`config.mk`:
```
export PLATFORM = asap7
export DESIGN_NAME = regfile_wb_queue
export DESIGN_NICKNAME = d
export VERILOG_FILES = /design/src/rtl/regfile_pkg.sv /design/src/rtl/wbq_fwd_match.sv /design/src/rtl/regfile_wb_queue.sv
export SDC_FILE = /design/constraint.sdc
export NUM_CORES = 1
export LEC_CHECK = 0
export BUFFER_PORTS_ARGS = -buffer_cell BUFx4_ASAP7_75t_R
export CORE_UTILIZATION = 25
export CORNER = WC
export CTS_CLUSTER_SIZE = 8
export DETAILED_ROUTE_END_ITERATION = 12
export PLACE_DENSITY = 0.4
export SLEW_MARGIN = 40
export SYNTH_ARGS = -nofsm -noshare
export SYNTH_HDL_FRONTEND = slang
export SYNTH_HIERARCHICAL = 1
export SYNTH_MINIMUM_KEEP_SIZE = 0
export SYNTH_SLANG_ARGS = --single-unit
export TNS_END_PERCENT = 1
```
`constraint.sdc`:
```
# times in ps, capacitances in fF
create_clock -name clk -period 1800 [get_ports clk]
set_input_delay 180 -clock clk [delete_from_list [all_inputs] [get_ports clk]]
set_output_delay 180 -clock clk [all_outputs]
set_load 3 [all_outputs]
```
`src/rtl/regfile_pkg.sv`:
```
`default_nettype none
// ============================================================================
// Module      : regfile_pkg
// Description : Shared register-file definitions used by the regfile, the
//               hazard logic and the writeback queue.
// Revision    : 1.0 - initial release
// ============================================================================
package regfile_pkg;

    localparam int REG_ADDR_W = 5;
    localparam int NUM_REGS   = 32;
    localparam int REG_DATA_W = 32;

    localparam logic [REG_ADDR_W-1:0] ZERO_REG = 5'd0;

    // One pending writeback: destination register and value.
    typedef struct packed {
        logic [REG_ADDR_W-1:0] addr;
        logic [REG_DATA_W-1:0] data;
    } wb_entry_t;

endpackage : regfile_pkg
`default_nettype wire

```
`src/rtl/wbq_fwd_match.sv`:
```
`default_nettype none
// ============================================================================
// Module      : wbq_fwd_match
// Description : Forwarding lookup over the occupied writeback-queue entries.
//               Returns the data of the youngest entry whose destination
//               matches the read address; register 0 never matches.
// Revision    : 1.0 - initial release
// ============================================================================
module wbq_fwd_match
    import regfile_pkg::*;
#(
    parameter int DEPTH = 4,
    parameter int IDX_W = $clog2(DEPTH)
) (
    input  wb_entry_t               entries [DEPTH],
    input  logic [IDX_W-1:0]        head,
    input  logic [IDX_W:0]          count,
    input  logic [REG_ADDR_W-1:0]   raddr,
    output logic                    hit,
    output logic [REG_DATA_W-1:0]   data
);

    logic [IDX_W-1:0] w_idx;

    // Walk oldest to youngest; a later match overwrites an earlier one, so
    // the entry closest to tail wins.
    always_comb begin
        hit   = 1'b0;
        data  = '0;
        w_idx = head;
        for (int i = 0; i < DEPTH; i++) begin
            w_idx = head + IDX_W'(i);
            if ((IDX_W + 1)'(i) < count
                && entries[w_idx].addr == raddr
                && raddr != ZERO_REG) begin
                hit  = 1'b1;
                data = entries[w_idx].data;
            end
        end
    end

endmodule : wbq_fwd_match
`default_nettype wire

```
`src/rtl/regfile_wb_queue.sv`:
```
`default_nettype none
// ============================================================================
// Module      : regfile_wb_queue
// Description : Writeback queue in front of the single regfile write port.
//               Buffers late writebacks, drains them whenever the main
//               pipeline leaves the port idle, and forwards the youngest
//               pending value to both decode read ports.
// Revision    : 1.0 - initial release
// ============================================================================
module regfile_wb_queue
    import regfile_pkg::*;
#(
    parameter int width = REG_DATA_W,   // must equal REG_DATA_W (entry layout)
    parameter int DEPTH = 4             // power of two, >= 2
) (
    input  logic                        clk,
    input  logic                        reset,      // asynchronous, active low
    input  logic                        in_valid,
    output logic                        in_ready,
    input  logic [REG_ADDR_W-1:0]       in_addr,
    input  logic [width-1:0]            in_data,
    input  logic                        port_free,
    output logic                        wr_enable,
    output logic [REG_ADDR_W-1:0]       W_addr,
    output logic [width-1:0]            W_data,
    input  logic [REG_ADDR_W-1:0]       A_addr,
    input  logic [REG_ADDR_W-1:0]       B_addr,
    output logic                        A_fwd_valid,
    output logic [width-1:0]            A_fwd_data,
    output logic                        B_fwd_valid,
    output logic [width-1:0]            B_fwd_data,
    output logic [$clog2(DEPTH):0]      count
);

    localparam int IDX_W = $clog2(DEPTH);
    localparam int PTR_W = IDX_W + 1;

    // Pointers carry one wrap bit above the entry index.
    logic [PTR_W-1:0] head_q, head_d;
    logic [PTR_W-1:0] tail_q, tail_d;
    wb_entry_t        mem_q [DEPTH];

    logic             w_full;
    logic             w_empty;
    logic             w_push;
    logic             w_pop;
    logic [IDX_W-1:0] w_head_idx;
    logic [IDX_W-1:0] w_tail_idx;

    assign w_head_idx = head_q[IDX_W-1:0];
    assign w_tail_idx = tail_q[IDX_W-1:0];

    // Occupancy flags, handshake and drain decisions from registered pointers.
    always_comb begin
        w_empty   = (head_q == tail_q);
        w_full    = (head_q[IDX_W] != tail_q[IDX_W]) && (w_head_idx == w_tail_idx);
        in_ready  = !w_full;
        // Writes to register 0 complete the handshake but are dropped here.
        w_push    = in_valid && !w_full && (in_addr != ZERO_REG);
        w_pop     = port_free && !w_empty;
        wr_enable = w_pop;
        W_addr    = w_empty ? ZERO_REG : mem_q[w_head_idx].addr;
        W_data    = w_empty ? '0 : mem_q[w_head_idx].data;
        count     = tail_q - head_q;
    end

    // Next-state pointer arithmetic; wrap falls out of the extra bit.
    always_comb begin
        head_d = head_q + PTR_W'(w_pop);
        tail_d = tail_q + PTR_W'(w_push);
    end

    // Pointer registers; reset discards every queued write.
    always_ff @(posedge clk or negedge reset) begin
        if (!reset) begin
            head_q <= '0;
            tail_q <= '0;
        end else begin
            head_q <= head_d;
            tail_q <= tail_d;
        end
    end

    // Entry storage; contents are don't-care until written, so no reset.
    always_ff @(posedge clk) begin
        if (w_push) begin
            mem_q[w_tail_idx] <= '{addr: in_addr, data: in_data};
        end
    end

    wbq_fwd_match #(
        .DEPTH (DEPTH),
        .IDX_W (IDX_W)
    ) u_fwd_a (
        .entries (mem_q),
        .head    (w_head_idx),
        .count   (count),
        .raddr   (A_addr),
        .hit     (A_fwd_valid),
        .data    (A_fwd_data)
    );

    wbq_fwd_match #(
        .DEPTH (DEPTH),
        .IDX_W (IDX_W)
    ) u_fwd_b (
        .entries (mem_q),
        .head    (w_head_idx),
        .count   (count),
        .raddr   (B_addr),
        .hit     (B_fwd_valid),
        .data    (B_fwd_data)
    );

endmodule : regfile_wb_queue
`default_nettype wire

```
==> results of run 1 <==
[worst max-delay path: stages (launching register included)]
cell         delay [ps]
DFFASRHQNx1         113
INVx4                45
BUFx12f              46
BUFx12f              38
INVx4                57
OA211x2              92
AO21x1               38
XOR2x2               52
AND4x1               45
AND4x1              102
AOI21x1              89
BUFx2                79
BUFx6f               47
AO221x1              57
BUFx4                51
[kinds of logic (layout without fill, tap and decap cells)]
group                      Yosys count  count (layout)  share of synthesized area [%]
DFF                                154             154                          16.75
xor gates and xnor gates            40              40                          2.365
adders and majority gates            1               1                        0.07526
and+or+nand+nor                    896             896                          29.83
buffers and inverters              452             494                          11.09
AOI/OAI and AO/OA                 1024            1024                          39.88
other                                1               6                        0.01613
[through the flow]
stage	power (mW)	hold slack [ps]	setup slack, ps	instance area (um2)	instances
floorplan	1.014	104.4	890.7	271.5	2573
global placement	1.174	110.0	557.6	278.7	2813
detailed placement	1.216	110.9	625.0	287.9	2852
CTS	1.331	36.65	474.3	297.0	2884
global route	1.420	41.06	471.5	303.6	2918
finish	1.362	53.10	515.7	303.6	2918
[cell usage in the layout, fill, tap and decap left out, types with 73 or more instances in the layout]
cell type	Yosys	final
AND3x1	150	150
INVx1	185	183
AO21x1	547	547
OA211x2	188	188
BUFx4	4	162
DFFHQNx1	148	148
NOR2x1	132	132
AOI21x1	79	79
AND2x2	333	333
AND4x1	73	73
NAND2x1	109	109
[Yosys cell counts (all sizes together)]
master       n  area, um2
AOI211      64      11.20
NOR3        10      1.604
OR4          4     0.4082
NAND3        2     0.3208
OR5          3     0.3499
NOR2       132      11.55
AND2       333      29.13
OA21        59      6.022
OA31         2     0.4374
DFFASRHQN    6      2.274
AND4        75      7.684
AO21       566      49.79
AND3       150      13.12
INV        189      8.325
OR3          8     0.7290
XOR2        28      4.491
BUF        263      21.75
DFFHQN     148      43.16
XNOR2       12      1.925
NAND2      115      10.41
TIEHI        1    0.04374
OAI21        2     0.2333
AO221       64      9.331
AOI21       79      9.215
OA211      188      21.93
OR2         64      5.599
FA           1     0.2041
[worst min-delay path by stage]
| stage | to | slack (ps) | start | depth (start not counted) |
|---|---|---|---|---|
| 4_1_cts | tail_q[0] | 37 | reset | 1 |
| 6_report | tail_q[0] | 53 | reset | 1 |
| 5_1_grt | tail_q[1] | 41 | reset | 1 |
| 3_3_place_gp | mem_q[76] | 110 | mem_q[76] | 2 |
| 2_1_floorplan | mem_q[0] | 104 | mem_q[0] | 2 |
| 3_5_place_dp | mem_q[76] | 111 | mem_q[76] | 2 |
[report_power, final]
group	switching (mW)	leakage (nW)	total (mW)	internal (mW)
Clock	0.0411	179	0.114	0.0727
Sequential	0.0187	455	0.172	0.153
Combinational	0.563	3450	1.08	0.510
Total	0.623	4080	1.36	0.736
[cell type report]
cell class              instances  area, um2
repair buffers                273      35.60
inverters                     189      8.661
tie cells                       6     0.2624
clock buffers                  24      7.407
well taps                     303      8.835
clock inverters                 8      1.720
multi-input cells            1961      195.7
fillers                      5005      770.8
flip-flops and latches        154      45.43
[state kept, by name (all words and copies together), names as in the netlist]
| name | flops |
|---|---|
| head_q | 3 |
| tail_q | 3 |
| mem_q | 148 |
[layer usage]
layer / part of all wire (%) / wire [um] / vias up / GRT usage, %
M7: 0.064 / 6 / - / 0
M6: 0 / 0 / 2 / 0
M5: 1.8 / 165 / 2 / 1.647
M4: 8.0 / 750 / 139 / 2.873
M3: 49 / 4578 / 1169 / 18.36
M2: 41 / 3891 / 13440 / 20.73
M1: - / - / 9065 / -
==> flow_summary.json, run 1 <==
{
  "start_util_pct": 25.25,
  "final-hold-violation-count": 0,
  "pin_count": 159,
  "wirelength_um": 9391,
  "p_leak_nw": 4082,
  "fmax_mhz": 778.6,
  "rows": 121,
  "cp-startpoint": "head_q[0]",
  "cts_sinks": 154,
  "first_iter_violations": 741,
  "place.port_buffers": 158,
  "worstPathArrival_ps": 1104,
  "r2r_cells": 10,
  "grt_pass1_vias": 20700,
  "layout-drive-gt1-share_pct": 39.24,
  "worst_pin_slew_ps": 192.9,
  "cp_max_fo": 50,
  "die_area_um2": 1221,
  "dpl.hpwl_um": 6447,
  "core_um2": 1074,
  "synthToLayoutAreaGrowth_pct": 11.93,
  "synth_seq_cells": 154,
  "setup_tns_ps": 0,
  "clock_skew_ps": 12.73,
  "cp_data_required_time_ps": 1620,
  "cts_tree": "done",
  "synth-seq-area-share_pct": 16.75,
  "ant_nets": 0,
  "hold_path.class": "in -> async",
  "grt_pass1_wl_um": 13270,
  "dieWidth_um": 34.94,
  "cts-root-buf": "BUFx8",
  "cts_max_level": 4,
  "fin_util_pct": 28.26,
  "worstReg2RegStart": "head_q[0]",
  "clkLatencyLatePin_ps": 125,
  "setup_violations": 0,
  "outcome": "complete, no violations",
  "clk_path_buf_depth": 2,
  "cp-end-kind": "primary output",
  "cellPowerDensity_nw_per_um2": 4488,
  "die_height_um": 34.94,
  "startpoint_type": "register",
  "synth.distinct_cells": 37,
  "worst_r2r_endpoint": "mem_q[78]",
  "drv_slew": 0,
  "drc": 0,
  "ys_warn_count": 34,
  "fin_crit_sh_pct": 71.35,
  "drt_pass1_iterations": 5,
  "relSlewSlack_pct": 39.71,
  "crit_end": "B_fwd_data[19]",
  "numCtsBuffers": 17,
  "postCtsHoldBufs": 0,
  "grt_use_total_pct": 8.988,
  "max-vdd-ir-drop_uv": 1497,
  "min_period_ps": 1284,
  "grt_max_degree": 87,
  "post-cts-setup-buffers": 0,
  "routabilityCongestion": 0.5584,
  "netlist_area_um2": 271.2,
  "clkTransAtPathRegs_ps": 21,
  "grt_overflow": 0,
  "via_per_inst": 8.163,
  "cts_resized": 0,
  "wl_per_cell_um": 3.218,
  "finalNetCount": 2654,
  "critPathKind": "reg -> out",
  "maxCapViolations": 0,
  "r2r_setup_slack_ps": 1055,
  "synthCells": 2568,
  "vias": 23820,
  "antennaDiodeCount": 0,
  "syn_avg_cell_area_um2": 0.1056,
  "rsz0062_at_grt": "false"
}
Power figures use the tool's default switching activity.
==> run 2, diff against run 1 <==
--- a/config.mk
+++ b/config.mk
@@ -5,6 +5,7 @@
 export SDC_FILE = /design/constraint.sdc
 export NUM_CORES = 1
 export LEC_CHECK = 0
+export ABC_AREA = 1
 export BUFFER_PORTS_ARGS = -buffer_cell BUFx4_ASAP7_75t_R
 export CORE_UTILIZATION = 25
 export CORNER = WC
==> constraint.sdc (replaced) <==
# times in ps, capacitances in fF
create_clock -name clk -period 1320 [get_ports clk]
set_input_delay 132 -clock clk [delete_from_list [all_inputs] [get_ports clk]]
set_output_delay 132 -clock clk [all_outputs]
set_load 3 [all_outputs]
==> run 2 against run 1 <==
Net effect: non-clock buffer count up 16; register-to-register slack got worse by 440 ps; global-route usage decreased by 1.0 points; critical path depth is 4 higher; setup slack worse by 340 ps; critical path type unchanged; clock skew is 1.8 ps lower; routed wire length is 3.6% higher; sequential share of layout area down 2.4 points; cell count increased by 23%; design area rose by 19%; clock-buffer cell count down 2; die area is 20% higher.
==> flow_summary.json, run 2 <==
{
  "outcome": "complete, no violations",
  "vias": 25820,
  "largest_reg_flops": 148,
  "layout-drive-gt1-share_pct": 28.21,
  "post-place-ws_ps": 296.9,
  "synthCells": 3184,
  "cts_resized": 0,
  "start_util_pct": 25.08,
  "dieWidth_um": 38.26,
  "fmax_mhz": 872.4,
  "via_per_inst": 7.193,
  "clock_skew_ps": 10.94,
  "drc": 0,
  "core_um2": 1311,
  "routed-wl-m4_um": 383,
  "final-hold-violation-count": 0,
  "cp-end-kind": "primary output",
  "finalNetCount": 3293,
  "yosys.area.top_type_share_pct": 13.13,
  "first_iter_violations": 252,
  "dpl.hpwl_um": 7427,
  "cts-root-buf": "BUFx8",
  "fill_cells": 6371,
  "largest-register": "mem_q",
  "fin_util_pct": 27.58,
  "final_cell_mix": "NAND2x1, INVx1, NOR2x1",
  "routabilityCongestion": 0.5557,
  "cts_tree": "done",
  "synth_most_common_cell": "NAND2x1",
  "cp_max_fo": 24,
  "clkTransAtPathRegs_ps": 20,
  "synth_top_area_cell": "DFFHQNx1",
  "numCtsBuffers": 17,
  "startpoint_type": "register",
  "cp-startpoint": "head_q[0]",
  "critPathKind": "reg -> out",
  "synthToLayoutAreaGrowth_pct": 9.979,
  "grt_use_total_pct": 7.962,
  "synth_fa_ha_area_share_pct": 0.06209,
  "setup_tns_ps": 0,
  "fin_crit_sh_pct": 86.84,
  "worst_pin_slew_ps": 176.1,
  "whs_ps": 28.06,
  "synth.distinct_cells": 33,
  "routed-wl-m3_um": 4708,
  "layout_setup_ws_ps": 173.7,
  "synthArstFlopShare_pct": 3.896,
  "die_height_um": 38.26,
  "clkLatencyLatePin_ps": 125,
  "grt_pass1_wl_um": 14230,
  "synth_xor_area_share_pct": 1.042,
  "worstPathArrival_ps": 1014,
  "cp_data_required_time_ps": 1188,
  "wl_per_cell_um": 2.710,
  "synth.cells.most_frequent": "NAND2x1, INVx1, NOR2x1",
  "cts_max_level": 4,
  "rsz0062_at_grt": "false",
  "synth_compound_area_share_pct": 42.04,
  "synth_seq_cells": 154,
  "setup_violations": 0,
  "min_period_ps": 1146,
  "grt_max_degree": 91,
  "top_layer_used": "M5",
  "antennaDiodeCount": 0,
  "syn_avg_cell_area_um2": 0.1033,
  "rows": 134,
  "relSlewSlack_pct": 44.96,
  "ys_warn_count": 34,
  "pin_count": 159,
  "synth-simple-area-share_pct": 30.30,
  "grt_overflow": 0,
  "wl_m2_um": 4414,
  "drt_pass1_iterations": 4,
  "cts_sinks": 154,
  "synth_comb_area_leader": "compound AO/OA/AOI/OAI gates",
  "r2r_cells": 9,
  "netlist_area_um2": 328.8,
  "hold_path.class": "in -> async",
  "wirelength_um": 9728,
  "synth-seq-area-share_pct": 13.82,
  "final_common_cell": "NAND2x1",
  "place.port_buffers": 158,
  "seq_area_um2": 45.43,
  "grt_pass1_vias": 23030,
  "clk_path_buf_depth": 2,
  "worstReg2RegStart": "head_q[1]",
  "ys.flop_type": "DFFHQNx1",
  "drv_slew": 0,
  "synth_area_leaders": "DFFHQNx1, AOI21x1, NAND2x1, OAI21x1, OA21x2",
  "ant_nets": 0,
  "maxCapViolations": 0,
  "largestRegisters": "mem_q x148, head_q x3, tail_q x3",
  "die_area_um2": 1464,
  "multi_input_area_um2": 241.4
}
-- run 2: final timing paths --
path | slack [ps] | endpoint
max | 174 | A_fwd_data[22]
min | 28 | head_q[2]
max reg2reg | 615 | mem_q[5]
min reg2reg | 76 | mem_q[52]
max in group asynchronous | 1265 | head_q[1]
min in group clk | 55 | mem_q[25]
-- run 2: final cells by class --
cell class	instances	area share, %
clock inverter	10	0.2541
tap	336	2.710
clock buffer	22	1.831
tie	6	0.07259
multi-input combinational	2404	66.78
inverter	369	4.561
timing repair buffer	289	11.23
sequential	154	12.57
-- run 2: cell families after synthesis --
group / Yosys count
AOI/OAI and AO/OA: 1305
and+or+nand+nor: 1077
buffers and inverters: 625
DFF: 154
xor gates and xnor gates: 21
adders and majority gates: 1
other: 1
-- run 2: layer usage --
metal  track usage, %  vias to the layer above
M1                  -                    10390
M2              19.59                    14540
M3              15.88                      764
M4              1.378                      135
M5              1.777                        0
M6                  0                        0
M7                  0                        -
-- run 2: timing repair --
item	4_1_cts	5_1_grt
hold buffers	1	0
endpoints found under the hold margin	6	0
setup buffers	0	0
-- run 2: worst max-delay path, stage by stage, from the launching register on --
cell         delay [ps]
DFFASRHQNx1         113
INVx4                44
BUFx10               52
BUFx12f              36
INVx4                26
BUFx12f              37
BUFx16f              41
NOR2x1               39
NOR2x1               27
NAND2x1              28
AOI21x1              21
NOR2x1               27
NOR2x1               31
NAND3x2              80
BUFx6f               79
OAI21x1              37
NAND2x1              29
AOI21x1              29
BUFx4                55
-- run 2: metrics by stage --
step                instances  cell area (um2)
finish                   3590            361.6
floorplan                3189            329.0
global route             3590            361.6
global placement         3477            334.7
CTS                      3558            353.5
detailed placement       3525            345.9
Power of run 2 is left out: the tool's default activity adds up to more than one toggle a clock period on the data nets, which glitch-free logic cannot reach.
==> run 3, diff against run 2 <==
==> constraint.sdc (replaced) <==
# times in ps, capacitances in fF
create_clock -name clk -period 1330 [get_ports clk]
set_input_delay 133 -clock clk [delete_from_list [all_inputs] [get_ports clk]]
set_output_delay 133 -clock clk [all_outputs]
set_load 3 [all_outputs]
==> run 3 against run 2 <==
Net effect: via count fell by 0.61%; setup slack improved by 30 ps; largest cell class unchanged; routed wire length fell by 1.3%; flip-flop and latch count did not move.
==> flow_summary.json, run 3 (synthesis results as in run 2) <==
{
  "whs_ps": 28.69,
  "post-place-ws_ps": 306.0,
  "fmax_mhz": 887.7,
  "die_area_um2": 1464,
  "largest-register": "mem_q",
  "outcome": "complete, no violations",
  "cp-end-kind": "primary output",
  "layout-drive-gt1-share_pct": 28.12,
  "wl_per_cell_um": 2.678,
  "hold_path.class": "in -> async",
  "grt_use_total_pct": 7.888,
  "worstReg2RegStart": "head_q[1]",
  "min_period_ps": 1126,
  "dieWidth_um": 38.26,
  "clk_path_buf_depth": 2,
  "grt_overflow": 0,
  "rows": 134,
  "worst_pin_slew_ps": 185.5,
  "pin_count": 159,
  "post-cts-setup-buffers": 0,
  "grt_pass1_vias": 22910,
  "numCtsBuffers": 17,
  "max_stage_delay_ps": 129,
  "drv_slew": 0,
  "core_um2": 1311,
  "largestRegisters": "mem_q x148, head_q x3, tail_q x3",
  "routabilityCongestion": 0.5518,
  "setup_violations": 0,
  "setup_tns_ps": 0,
  "cp_slowest_cell": "DFFASRHQNx1",
  "synthToLayoutAreaGrowth_pct": 9.331,
  "via_per_inst": 7.157,
  "critPathKind": "reg -> out",
  "worst_r2r_endpoint": "mem_q[81]",
  "wirelength_um": 9604,
  "cts-root-buf": "BUFx8",
  "dpl.hpwl_um": 7273,
  "clock_skew_ps": 12.68,
  "first_iter_violations": 322,
  "r2r_setup_slack_ps": 671,
  "place.port_buffers": 158,
  "grt_pass1_wl_um": 14170,
  "clkTransAtPathRegs_ps": 22,
  "seq_area_um2": 45.43,
  "cp_max_fo": 45,
  "final_cell_mix": "NAND2x1, INVx1, NOR2x1",
  "rsz0062_at_grt": "false",
  "start_util_pct": 25.08,
  "relSlewSlack_pct": 42.04,
  "cts_max_level": 4,
  "clkLatencyLatePin_ps": 125,
  "cts_sinks": 154,
  "finalNetCount": 3289,
  "die_height_um": 38.26,
  "multi_input_area_um2": 241.4,
  "startpoint_type": "register",
  "final_common_cell": "NAND2x1",
  "fill_cells": 6331,
  "final-hold-violation-count": 0,
  "fin_crit_sh_pct": 84.70,
  "grt_max_degree": 69,
  "cts_tree": "done",
  "drt_pass1_iterations": 4,
  "layout_setup_ws_ps": 203.6,
  "ant_nets": 0,
  "path_cells": "INVx5 -> BUFx16f -> BUFx16f -> INVx5 -> NOR2x1 -> NOR2x1 -> NAND2x1 -> AOI21x1 -> NOR2x1 -> NAND2x1 -> NOR3x2 -> BUFx5 -> AOI21x1 -> NAND2x1 -> AOI21x1 -> BUFx4",
  "worstPathArrival_ps": 993,
  "vias": 25670,
  "cp_data_required_time_ps": 1197,
  "placed_cells": 3525,
  "largest_reg_flops": 148,
  "r2r_cells": 12,
  "antennaDiodeCount": 0,
  "maxCapViolations": 0,
  "post_layout_nonfiller_instances": 3586,
  "drc": 0
}
## run 3: changes by cell type in the layout (fill, tap and decap cells not counted), moves of 3 or more
| cell | before | now |
|---|---|---|
| BUFx12 | 4 | 11 |
| BUFx12f | 16 | 7 |
| BUFx16f | 45 | 41 |
| BUFx2 | 7 | 16 |
| INVx4 | 4 | 1 |
## run 3: how the worst max path moves through the flow
| stage | end | startpoint | slack [ps] |
|---|---|---|---|
| 6_report | A_fwd_data[0] | head_q[0] | 204 |
| 2_1_floorplan | A_fwd_data[10] | head_q[0] | 492 |
| 4_1_cts | A_fwd_data[1] | head_q[0] | 155 |
| 3_3_place_gp | B_fwd_data[17] | head_q[0] | 264 |
| 5_1_grt | A_fwd_data[22] | head_q[0] | 155 |
| 3_5_place_dp | A_fwd_data[1] | head_q[0] | 306 |
## run 3: critical path, delay by kind of cell, from the launching register on
kind	cells	cell delay, ps
AOI/OAI and AO/OA	3	95
buffers and inverters	6	341
DFF	1	129
and+or+nand+nor	7	253
## run 3: final cells by class
class                           count  area share [%]
Clock buffer                       28           1.935
Clock inverter                      4         0.08113
Inverter                          369           4.600
Multi-Input combinational cell   2404           67.17
Sequential cell                   154           12.64
Tap cell                          336           2.726
Tie cell                            6         0.07302
Timing Repair Buffer              285           10.77
## run 3: through the flow
stage                     instance area (um2)  util (%)
after global placement                  334.8     25.54
after global routing                    359.4     27.42
after detailed placement                344.6     26.29
final                                   359.4     27.42
after CTS                               351.9     26.85
after floorplan                         329.0         -
## run 3: repair_timing
action                                 4_1_cts  5_1_grt
resized for setup                            0        0
endpoints found under the hold margin        6        0
hold buffers                                 1        0
## run 3: metal layers
layer	GRT usage, %	vias to the layer above	wire [um]
M2	19.83	14420	4463
M3	15.50	750	4583
M7	0	-	0
M5	1.698	0	194
M4	1.261	119	362
M1	-	10380	-
M6	0	0	0
Power of run 3 is left out for the same reason.
